<file path="src/rtl/sine_nco.sv">
// Numerically controlled sine source that feeds a DAC one offset-binary sample every DIV clocks.
// Frequency words are accepted at any time but only take effect on a sample boundary.
module sine_nco #(
    parameter int          DIV     = 4,
    parameter logic [15:0] FTW_RST = 16'h0100
) (
    input  logic        clk,
    input  logic        rst_n,
    input  logic        start,
    input  logic        stop,
    input  logic [15:0] ftw,
    input  logic        ftw_valid,
    output logic        ftw_ready,
    output logic [7:0]  O_data,
    output logic        en,
    output logic        busy
);

    localparam int CW = $clog2(DIV);

    typedef enum logic [1:0] {IDLE, RUN, STOPPING} state_t;

    state_t        state_q, state_d;
    logic [15:0]   phase_q, phase_d;
    logic [CW-1:0] cnt_q, cnt_d;
    logic          cy_q, cy_d;
    logic [15:0]   ftw_act_q, ftw_act_d;
    logic [15:0]   pend_q, pend_d;
    logic          pend_valid_q, pend_valid_d;
    logic [7:0]    odata_q, odata_d;
    logic          en_q, en_d;
    logic [15:0]   step;
    logic [16:0]   sum;

    // First quadrant of the wave: round(127*sin(2*pi*k/256)) for k = 0..64
    function automatic logic [6:0] quarter(input logic [6:0] k);
        logic [6:0] q;
        q = 7'd0;
        case (k)
            7'd0:  q = 7'd0;   7'd1:  q = 7'd3;   7'd2:  q = 7'd6;   7'd3:  q = 7'd9;
            7'd4:  q = 7'd12;  7'd5:  q = 7'd16;  7'd6:  q = 7'd19;  7'd7:  q = 7'd22;
            7'd8:  q = 7'd25;  7'd9:  q = 7'd28;  7'd10: q = 7'd31;  7'd11: q = 7'd34;
            7'd12: q = 7'd37;  7'd13: q = 7'd40;  7'd14: q = 7'd43;  7'd15: q = 7'd46;
            7'd16: q = 7'd49;  7'd17: q = 7'd51;  7'd18: q = 7'd54;  7'd19: q = 7'd57;
            7'd20: q = 7'd60;  7'd21: q = 7'd63;  7'd22: q = 7'd65;  7'd23: q = 7'd68;
            7'd24: q = 7'd71;  7'd25: q = 7'd73;  7'd26: q = 7'd76;  7'd27: q = 7'd78;
            7'd28: q = 7'd81;  7'd29: q = 7'd83;  7'd30: q = 7'd85;  7'd31: q = 7'd88;
            7'd32: q = 7'd90;  7'd33: q = 7'd92;  7'd34: q = 7'd94;  7'd35: q = 7'd96;
            7'd36: q = 7'd98;  7'd37: q = 7'd100; 7'd38: q = 7'd102; 7'd39: q = 7'd104;
            7'd40: q = 7'd106; 7'd41: q = 7'd107; 7'd42: q = 7'd109; 7'd43: q = 7'd111;
            7'd44: q = 7'd112; 7'd45: q = 7'd113; 7'd46: q = 7'd115; 7'd47: q = 7'd116;
            7'd48: q = 7'd117; 7'd49: q = 7'd118; 7'd50: q = 7'd120; 7'd51: q = 7'd121;
            7'd52: q = 7'd122; 7'd53: q = 7'd122; 7'd54: q = 7'd123; 7'd55: q = 7'd124;
            7'd56: q = 7'd125; 7'd57: q = 7'd125; 7'd58: q = 7'd126; 7'd59: q = 7'd126;
            7'd60: q = 7'd126; 7'd61: q = 7'd127; 7'd62: q = 7'd127; 7'd63: q = 7'd127;
            7'd64: q = 7'd127;
            default: q = 7'd0;
        endcase
        return q;
    endfunction

    // Odd quadrants read the table mirrored, the upper half is negated about 128
    function automatic logic [7:0] sine_f(input logic [7:0] p);
        logic [6:0] idx;
        logic [7:0] q;
        idx = p[6] ? (7'd64 - {1'b0, p[5:0]}) : {1'b0, p[5:0]};
        q   = {1'b0, quarter(idx)};
        return p[7] ? (8'd128 - q) : (8'd128 + q);
    endfunction

    assign ftw_ready = (state_q == IDLE) || !pend_valid_q;
    assign busy      = (state_q != IDLE);
    assign O_data    = odata_q;
    assign en        = en_q;
    // A pending word becomes the step used on the very boundary that adopts it
    assign step      = pend_valid_q ? pend_q : ftw_act_q;
    assign sum       = {1'b0, phase_q} + {1'b0, step};

    always_comb begin
        state_d      = state_q;
        phase_d      = phase_q;
        cnt_d        = cnt_q;
        cy_d         = cy_q;
        ftw_act_d    = ftw_act_q;
        pend_d       = pend_q;
        pend_valid_d = pend_valid_q;
        odata_d      = odata_q;
        en_d         = 1'b0;

        if (state_q == IDLE) begin
            if (ftw_valid) ftw_act_d = ftw;
            if (start) begin
                state_d = RUN;
                phase_d = 16'h0000;
                cnt_d   = '0;
                cy_d    = 1'b0;
            end
        end else begin
            cnt_d = (cnt_q == CW'(DIV - 1)) ? '0 : cnt_q + 1'b1;
            if (ftw_valid && ftw_ready) begin
                pend_d       = ftw;
                pend_valid_d = 1'b1;
            end
            if (state_q == RUN && stop) state_d = STOPPING;
            if (cnt_q == '0) begin
                en_d      = 1'b1;
                ftw_act_d = step;
                if (pend_valid_q) pend_valid_d = 1'b0;
                // Stop lands on a wrap (or a frozen step) so the wave ends at mid-scale
                if (state_q == STOPPING && (cy_q || ftw_act_q == 16'h0000)) begin
                    odata_d = 8'h80;
                    phase_d = 16'h0000;
                    cy_d    = 1'b0;
                    cnt_d   = '0;
                    state_d = IDLE;
                end else begin
                    odata_d = sine_f(phase_q[15:8]);
                    phase_d = sum[15:0];
                    cy_d    = sum[16];
                end
            end
        end
    end

    always_ff @(posedge clk) begin
        if (!rst_n) begin
            state_q      <= IDLE;
            phase_q      <= 16'h0000;
            cnt_q        <= '0;
            cy_q         <= 1'b0;
            ftw_act_q    <= FTW_RST;
            pend_q       <= 16'h0000;
            pend_valid_q <= 1'b0;
            odata_q      <= 8'h80;
            en_q         <= 1'b0;
        end else begin
            state_q      <= state_d;
            phase_q      <= phase_d;
            cnt_q        <= cnt_d;
            cy_q         <= cy_d;
            ftw_act_q    <= ftw_act_d;
            pend_q       <= pend_d;
            pend_valid_q <= pend_valid_d;
            odata_q      <= odata_d;
            en_q         <= en_d;
        end
    end

endmodule

</file>
<file path="config.mk">
export PLATFORM = ihp-sg13g2
export DESIGN_NAME = sine_nco
export DESIGN_NICKNAME = d
export VERILOG_FILES = /design/src/rtl/sine_nco.sv
export SDC_FILE = /design/constraint.sdc
export NUM_CORES = 1
export LEC_CHECK = 0
export BUFFER_PORTS_ARGS = -buffer_cell sg13g2_buf_2
export CAP_MARGIN = 40
export CORE_AREA = 30 30 168 171
export CTS_CLUSTER_DIAMETER = 120
export DETAILED_ROUTE_END_ITERATION = 12
export DIE_AREA = 0 0 198 201
export HOLD_SLACK_MARGIN = 0.12
export PLACE_DENSITY_LB_ADDON = 0.05
export SETUP_SLACK_MARGIN = 0.3
export SLEW_MARGIN = 20
export SYNTH_ARGS = -nofsm -noshare
export SYNTH_HDL_FRONTEND = slang
export SYNTH_SLANG_ARGS = --single-unit
export TNS_END_PERCENT = 5
</file>
<file path="constraint.sdc">
create_clock -name clk -period 3.8 [get_ports clk]
set_input_delay 0.76 -clock clk [delete_from_list [all_inputs] [get_ports clk]]
set_output_delay 0.76 -clock clk [all_outputs]
set_load 0.01 [all_outputs]
</file>
After elaboration in Yosys (flattened, before gate mapping)
Memory sizes are Yosys's and may differ from the RTL's.
Cells that the tools add are included.

operators by class
  $add $sub $neg = 5
  multiply operators = 0
  div/mod/pow operators = 0
  $lt $le $gt $ge = 0
  equal/unequal tests = 5
  shifts and indexed selects = 0
  muxes and demuxes = 32
  bitwise operators = 2
  reduce and logical (&&, ||, !) cells = 16

operator list
  cell                 count
  $mux 16              8
  $mux 7               4
  $mux 2               10
  $add 16x16->17       1
  $logic_not 16->1     1
  $mux 8               2
  $add 8x7->8 const A  1
  $mux 1               8
  $reduce_and 2->1     4
  $sub 8x7->8 const A  1
  $sub 7x6->7 const A  1
  $eq 2x2->1 const B   2
  $logic_not 2->1      2
  $ne 2x2->1 const B   2
  $reduce_bool 2->1    2
  $logic_and 1x1->1    3
  $add 2x1->2 const B  1
  $eq 2x1->1 const B   1
  $logic_or 1x1->1     2
  $not 1->1            2
  $reduce_or 2->1      1
  $logic_not 1->1      1

storage, ports and cells
  register bits after elaboration = 63
  latch bits = 0
  memory bits (writable) = 0
  bits in read-only memories = 896
  input bits = 21
  output and inout port bits = 11
  logic and storage cells = 70
  memories kept = 1

memory list
  name              words  width  read ports  clocked after memory_dff  wr ports  RTL line  text
  (name not given)  128    7      1           0                         0         39        case (k)

Depth between registers and ports, before layout
Gate-level depths: netlist of the first run.

  word-level depth = 9
  mapped depth = 16
  mapped depth without buffers = 13

Worst setup path after synthesis of the first run
Ideal clock, no wire load.

  path kind = register to register
  start = register pend_valid_q
  end = register phase_q[14]
  library setup time = 126 ps
  arrival time = 2,115 ps
  data required time = 3,674 ps
  setup slack = 1,559 ps
  stages on the path, launching flop included = 14
  buffers on the path = 2
  clock period less this slack = 2,241 ps
  cells stage by stage = dfrbpq_1 > buf_16 > buf_1 > mux2_1 > nor4_1 > nor4_2 > a221oi_1 > a22oi_1 > o21ai_1 > nand4_1 > a21oi_1 > or4_1 > and4_1 > o21ai_1

on the way
  cells in the longest elaborated chain, start to end = 5

RTL lines
  item                      RTL line  text
  start: declaration        29        logic pend_valid_q, pend_valid_d;
  start signal: assignment  143       pend_valid_q <= pend_valid_d;
  $mux 16                   76        assign step = pend_valid_q ? pend_q : ftw_act_q;
  $add 16x16->17            77        assign sum = {1'b0, phase_q} + {1'b0, step};
  $mux 16                   110       if (state_q == STOPPING && (cy_q || ftw_act_q == 16'h0000)) begin
  $mux 16                   105       if (cnt_q == '0) begin
  $mux 16                   90        if (state_q == IDLE) begin
  end signal: assignment    138       phase_q <= phase_d;
  end: declaration          24        logic [15:0] phase_q, phase_d;

No other way between the ends. The select of a mux whose other input is x is not followed.
A chain may end at the register's enable or synchronous reset.

Worst setup path in the final report of the first run
Ends and elaborated chain as after synthesis.

==> results.ini, run 1 <==
[timing]
finalSetupTns_ns=0
setup_violations=0
maxSlewViolCount=0
final_hold_viol_count=0
worst_pin_slew_ns=0.3529
fin_crit_sh_pct=75.28
max_slew_margin_pct=85.92
clock_skew_ns=0.01367
rsz0062_at_grt=no
clock.fmax_mhz=349.6
timing.hold.ws_ns=0.3047
period_minus_slack_ns=2.860
drv_fanout=1

[clock_tree]
cts_setup_buffers=0
cts_num_sinks=63
post_cts_resized=0
cts_hold_buf=0
cts_root_buffer=buf_8
clock_path_buffers=2
clkTransAtPathRegs_ns=0.03
cts_tree=built
cts_made_buffers=17
clock_latency_ns=0.30
htreeDepth=4

[worst_setup_path]
cp_cell_sequence=buf_1, buf_1, mux2_1, a22oi_1, inv_1, nor4_1, nor4_2, a221oi_1, a22oi_1, o21ai_1, nand4_1, a21oi_1, or4_1, and4_1, o21ai_1
crit_path_end_kind=flop
r2r_cells=15
start_kind=flop
critPathKind=flop to flop
cp_slowest_cell=mux2_1
cp.arrival_ns=3.02
cp.required_ns=3.96
cp_slowest_stage_delay_ns=0.28
crit_path_max_fanout=8

[finish]
fin_nets=879
fill_cells=1106
antenna_cells=0
drive_gt1_share_pct=5.834
area_delta_synth_final_pct=15.71
post-route-util_pct=56.19

[power_and_ir_drop]
p_leak_nw=578.2
power_density_nw_per_um2=206.0
vdd_ir_drop_max_v=0.01354

[route]
drc=0
wl_per_cell_um=23.44
vias=5358
wl_metal4_mm=1.185
wirelength_mm=20.09
drtIter0Drc=350
detail_route.vias_per_cell=6.252
route.metal3.wl_mm=8.558
drt-pass1-iter-count=5
wl_metal2_mm=10.33
ant_nets=0

[placed_design]
hpwl_mm=16.03
gp_congestion=0.5060
io_buffers=31

[outcome]
violations=max-fanout violations
status=complete, but fails checks

[synthesis]
ys_ff_latch=63
synth_warnings=1
yosys-top-cells-area=dfrbpq_1 (33%), nor2_1 (10%), a21oi_1 (7.3%), o21ai_1 (6.5%), buf_1 (5.4%)
netlist_instances=743
synth_top_area_cell=dfrbpq_1
yosysTopAreaCellShare_pct=32.99
synth-seq-area-share_pct=32.99
ys_types=30
netlist_area_um2=9357
syn_area_per_cell_um2=12.59

[die]
row_count=37
fp.dieArea_um2=39800
nWellTaps=0
io_pins=32
die_height_um=201
core-area_um2=19270
die_w_um=198
start_util_pct=48.56

[global_route]
grt_start_max_net_pins=17
grt_pass1_wl_mm=32.50
antenna_found_initial=0
grt-ovfl-total=0
grt_util_all_layers_pct=6.931
grt_pass1_vias=5177

[worst_hold_path]
worstHoldPathType=flop to flop
worstHoldPathCells=2

[job]
drv_cap=0

[flip-flops by register name, summed over array words and instances (netlist names)]
name and count:
ftw_act_q 16, pend_q 16, phase_q 16, O_data 8
cnt_q 2, state_q 2, cy_q 1, en 1
pend_valid_q 1
[layout by cell type (no fill, tap or decap), types with 20 or more instances in the layout]
cell / count
nand2_1: 53
tiehi: 63
inv_1: 24
a21oi_1: 75
o21ai_1: 67
nand2b_1: 31
nor3_1: 29
buf_2: 31
dfrbpq_1: 63
buf_1: 73
a22oi_1: 39
mux2_1: 20
nor2_1: 133
nor2b_1: 20
[layout make-up]
cell class | instances | area, um^2 | share of cell area (%)
Tie cell | 63 | 457.2 | 4.223
Timing Repair Buffer | 104 | 811.0 | 7.491
Clock buffer | 17 | 749.3 | 6.921
Clock inverter | 1 | 5.443 | 0.05028
Inverter | 23 | 125.2 | 1.156
Sequential cell | 63 | 3086 | 28.51
Multi-Input combinational cell | 586 | 5592 | 51.65
[path summary, 6_finish.rpt]
path                      from            to  slack, ns
hold / removal    ftw_act_q[3]  ftw_act_q[3]       0.30
setup reg to reg  pend_valid_q   phase_q[14]       0.94
hold reg to reg   ftw_act_q[3]  ftw_act_q[3]       0.30
setup / recovery  pend_valid_q   phase_q[14]       0.94
[where the power goes]
group	total [mW]	switching, mW	internal, mW
logic	0.376	0.232	0.143
clock network	0.875	0.245	0.630
registers	0.980	0.0252	0.955
[layer usage]
layer | global-route usage [%] | part of all wire, % | vias to the layer above
Metal3 | 10.46 | 43 | 210
Metal1 | - | - | 2771
Metal4 | 0.1586 | 5.9 | 4
Metal5 | 0 | 0.085 | -
Metal2 | 17.98 | 51 | 2373
[cells by family after synthesis]
family / synth area share [%]
other: 0.07758
multiplexers: 4.092
AND/OR/NAND/NOR: 29.56
flip-flops: 32.99
AO/OA/AOI/OAI: 22.54
buffers and inverters: 7.176
XOR/XNOR: 3.569
[worst max-delay path, delay by kind of cell (launching register included)]
family,cells,cell delay (ns)
buf+inv,3,0.47
flops,1,0.26
compound gates,6,0.85
mux,1,0.28
simple gates,5,0.86
[metrics by stage]
step           setup slack [ns]  std cells  power [mW]  instance area, um^2
2_1_floorplan             1.559        805       1.265                 9807
5_1_grt                  0.7148        857       2.325                10830
3_3_place_gp              1.192        839       1.350                10070
6_report                 0.9395        857       2.230                10830
3_5_place_dp              1.010        839       1.360                10070
4_1_cts                  0.9283        857       2.248                10830
[cell usage after synthesis, drive strengths merged]
library cell  count
a221oi           16
xor2              7
a21o             13
nand3b            5
a21oi            75
o21ai            67
or4               2
nor3             29
and3              1
or3               3
dfrbpq           63
nand2            53
and2             16
nand2b           31
and4              1
a22oi            39
or2              12
buf              70
nor2            133
nand3             9
xnor2            16
tiehi             1
inv              23
nand4             7
mux2             21
nor4             10
nor2b            20
(Power assumes the default switching activity.)
==> run 2: changes to the inputs <==
clock period = 3 ns   (was 3.8 ns; I/O delays follow)
==> run 2 against run 1 <==
The run still ends with max-fanout violations unresolved. Sequential power grew 27%. Register-to-register slack lost 0.50 ns. Clock power grew 26%. Power grew 26%. Clock-buffer cell count is the same. Hold slack is essentially flat. Maximum frequency grew 12%. Sequential share of layout area shrank 0.20 points. Sequential cell count is the same. First-iteration DRC count grew 1.4%. Die area is the same. Critical path type unchanged.
==> results.ini, run 2 (synthesized netlist as in run 1, its figures left out) <==
[route]
drtIter0Drc=355
drc=0
vias=5391
wl_metal2_mm=10.10
wl_per_cell_um=22.93
detail_route.vias_per_cell=6.254
drt-pass1-iter-count=4
wirelength_mm=19.76
wl_metal4_mm=1.066
route.metal3.wl_mm=8.597
ant_nets=0

[die]
fp.dieArea_um2=39800
row_count=37
core-area_um2=19270
start_util_pct=48.56
die_height_um=201
nWellTaps=0
die_w_um=198
io_pins=32

[outcome]
violations=max-fanout violations
status=complete, but fails checks

[clock_tree]
clock_latency_ns=0.29
cts_tree=built
htreeDepth=4
cts_root_buffer=buf_8
clock_path_buffers=2
cts_hold_buf=0
clkTransAtPathRegs_ns=0.03
cts_made_buffers=17
cts_num_sinks=63

[global_route]
antenna_found_initial=0
grt_pass1_vias=5200
grt-ovfl-total=0
grt_util_all_layers_pct=6.672
grt_start_max_net_pins=17
grt_pass1_wl_mm=31.33

[timing]
final_hold_viol_count=0
timing.hold.ws_ns=0.3049
max_slew_margin_pct=87.46
clock.fmax_mhz=391.0
drv_fanout=1
finalSetupTns_ns=0
clock_skew_ns=0.01164
period_minus_slack_ns=2.558
maxSlewViolCount=0
fin_crit_sh_pct=85.26
setup_violations=0
layout_setup_ws_ns=0.4421
worst_pin_slew_ns=0.3144
rsz0062_at_grt=no

[power_and_ir_drop]
vdd_ir_drop_max_v=0.007733
power_density_nw_per_um2=258.1
p_leak_nw=569.3
totalPowerFinal_mw=2.814

[finish]
drive_gt1_share_pct=6.381
fill_cells=1123
layout_common_cells=nor2_1 (133), a21oi_1 (75), buf_1 (75)
fin_nets=884
regArea_um2=3086
multi_input_area_um2=5614
layout_top_registers=ftw_act_q: 16 flops, pend_q: 16 flops, phase_q: 16 flops
final_common_cell=nor2_1
antenna_cells=0
area_delta_synth_final_pct=16.54

[worst_setup_path]
start_kind=flop
ff2ff_setup_slack_ns=0.44
crit_path_max_fanout=7
cp.required_ns=3.16
cp.arrival_ns=2.72
critPathKind=flop to flop
crit_path_end_kind=flop

[placed_design]
io_buffers=31
pre_cts_slack_ns=0.3829
hpwl_mm=15.63
gp_congestion=0.5261

[worst_hold_path]
worstHoldPathType=flop to flop

[job]
drv_cap=0

## run 2: per-layer routing
layer	GRT usage (%)	part of all wire, %	vias up
Metal5	0	0	-
Metal4	0.2380	5.4	0
Metal3	10.24	44	178
Metal2	17.01	51	2436
Metal1	-	-	2777
## run 2: critical path, stage by stage (launching register included)
cell	delay, ns
dfrbpq_1	0.27
buf_2	0.17
mux2_2	0.21
a22oi_1	0.11
a221oi_1	0.18
nor4_2	0.19
nor4_2	0.09
buf_8	0.09
a221oi_1	0.14
a22oi_1	0.14
o21ai_1	0.12
nand4_1	0.13
buf_2	0.12
a21oi_1	0.16
or4_1	0.14
and4_1	0.14
o21ai_1	0.04
## run 2: cell type report
class	count	share of cell area [%]
Multi-Input combinational cell	586	51.48
Inverter	23	1.148
Tie cell	63	4.193
Clock buffer	17	6.872
Sequential cell	63	28.30
Timing Repair Buffer	109	7.953
Clock inverter	1	0.04992
## run 2: power by group
group	internal [mW]	switching, mW	total (mW)
Clock	0.797	0.299	1.10
Sequential	1.21	0.0321	1.24
Combinational	0.183	0.293	0.476
Total	2.19	0.625	2.81
## run 2: path summary, 6_finish.rpt
kind	startpoint	depth (start not counted)	to
setup / recovery	pend_valid_q	16	phase_q[14]
hold / removal	pend_q[13]	2	pend_q[13]
setup reg to reg	pend_valid_q	16	phase_q[14]
hold reg to reg	pend_q[13]	2	pend_q[13]
## run 2: through the flow
step | util (%) | instances | instance area, um^2
after floorplan | - | 805 | 9807
after global placement | 52.31 | 840 | 10080
after detailed placement | 52.31 | 840 | 10080
after CTS | 56.23 | 858 | 10830
after global routing | 56.60 | 862 | 10900
final | 56.60 | 862 | 10900
## run 2: timing repair
item	CTS	global route
setup endpoints to repair	0	4
setup buffers	0	4
gates resized for setup	0	3
==> run 3: changes to the inputs <==
HOLD_SLACK_MARGIN = 0.02   (was 0.12)
clock period = 2.9 ns   (was 3 ns; I/O delays follow)
==> run 3 against run 2 <==
The flow still finishes with violations (max-fanout violations). First-iteration DRC count decreased by 1.7%. Maximum frequency is 6.7% higher. Wire length increased by 1.1%. Register-to-register slack better by 0.06 ns. Utilization grew 0.18 points. Cell count is 0.35% higher. Die area is the same. Worst setup slack better by 0.062 ns. Via count rose by 0.70%. Critical endpoint is now phase_q[13]. Largest power group unchanged. Highest routed layer unchanged.
==> results.ini, run 3 (synthesized netlist as in run 1, its figures left out) <==
[outcome]
status=complete, but fails checks
violations=max-fanout violations

[clock_tree]
htreeDepth=4
clkTransAtPathRegs_ns=0.03
clock_path_buffers=2
cts_root_buffer=buf_8
cts_tree=built
cts_made_buffers=17
cts_hold_buf=0
clock_latency_ns=0.30
cts_num_sinks=63

[global_route]
grt-ovfl-total=0
grt_start_max_net_pins=17
antenna_found_initial=0
grt_pass1_vias=5232
grt_pass1_wl_mm=32.08
grt_util_all_layers_pct=6.860

[worst_setup_path]
critical_path.top_delay_family=compound AO/OA/AOI/OAI gates
cp.required_ns=3.07
cp_slowest_stage_delay_ns=0.23
crit_path_end_kind=flop
cp.arrival_ns=2.57
start_kind=flop
cp_slowest_cell=dfrbpq_2
crit_path_max_fanout=8
cp_cell_sequence=buf_2, mux2_1, nor2_1, a221oi_1, nor4_2, nor4_2, buf_8, a221oi_1, a22oi_1, o21ai_1, nand4_1, buf_2, buf_1, xnor2_1, o21ai_1, a22oi_1, nor2_1
critPathBufInv=4
critPathKind=flop to flop

[die]
start_util_pct=48.56
die_height_um=201
core-area_um2=19270
io_pins=32
row_count=37
nWellTaps=0
die_w_um=198
fp.dieArea_um2=39800

[worst_hold_path]
worstHoldPathType=flop to flop

[route]
drt-pass1-iter-count=7
ant_nets=0
drc=0
wl_metal2_mm=10.24
wirelength_mm=19.98
detail_route.vias_per_cell=6.276
wl_metal4_mm=1.076
route.metal3.wl_mm=8.661
wl_per_cell_um=23.09
vias=5429
drtIter0Drc=349

[finish]
fin_cells=865
fill_cells=1126
final_common_cell=nor2_1
finalInstanceArea_um2=10940
antenna_cells=0
area_delta_synth_final_pct=16.91
fin_nets=887
layout_top_registers=ftw_act_q: 16 flops, pend_q: 16 flops, phase_q: 16 flops
post-route-util_pct=56.78
drive_gt1_share_pct=6.821
layout_common_cells=nor2_1 (132), buf_1 (77), a21oi_1 (74)

[placed_design]
gp_congestion=0.5150
hpwl_mm=16.13
pre_cts_slack_ns=0.2977
io_buffers=31
place_area_um2=10100
dp.cells=842

[job]
drv_cap=0

[power_and_ir_drop]
power_density_nw_per_um2=267.2
totalPowerFinal_mw=2.923
p_leak_nw=565.6
vdd_ir_drop_max_v=0.003440

[timing]
finalSetupTns_ns=0
timing.hold.ws_ns=0.3091
final_hold_viol_count=0
max_slew_margin_pct=87.87
maxSlewViolCount=0
period_minus_slack_ns=2.396
rsz0062_at_grt=no
drv_fanout=1
clock.fmax_mhz=417.3
setup_violations=0
clock_skew_ns=0.01272
layout_setup_ws_ns=0.5039
worst_pin_slew_ns=0.3043
fin_crit_sh_pct=82.63

-- run 3: cell type report --
cell class | instances | area (um^2) | area share (%)
Clock buffer | 17 | 749.3 | 6.850
Clock inverter | 1 | 5.443 | 0.04976
Inverter | 23 | 125.2 | 1.144
Multi-Input combinational cell | 586 | 5623 | 51.40
Sequential cell | 63 | 3088 | 28.23
Tie cell | 63 | 457.2 | 4.180
Timing Repair Buffer | 112 | 890.9 | 8.144
-- run 3: routing by layer --
metal	global-route usage, %	share of wire (%)
Metal3	10.49	43
Metal5	0	0
Metal4	0.2720	5.4
Metal2	17.51	51
-- run 3: final timing paths --
kind                              startpoint     endpoint  slack, ns  cells past startpoint
worst max-delay path            pend_valid_q  phase_q[13]       0.50                     17
worst min-delay path               pend_q[2]    pend_q[2]       0.31                      2
worst max register to register  pend_valid_q  phase_q[13]       0.50                     17
worst min register to register     pend_q[2]    pend_q[2]       0.31                      2
-- run 3: worst min-delay path, cell delays in order (launching register included) --
cell and delay [ns]:
dfrbpq_1 0.17, nand2b_1 0.04, a21oi_1 0.06
-- run 3: report_power, final --
group          switching, mW  internal [mW]
sequential            0.0326           1.25
combinational          0.303          0.190
clock                  0.320          0.825
total                  0.656           2.27
-- run 3: timing repair --
item	CTS	global route
endpoints found under the setup margin	1	6
pin swaps	1	3
cloned	0	0
setup buffers	2	3
resized for setup	0	6
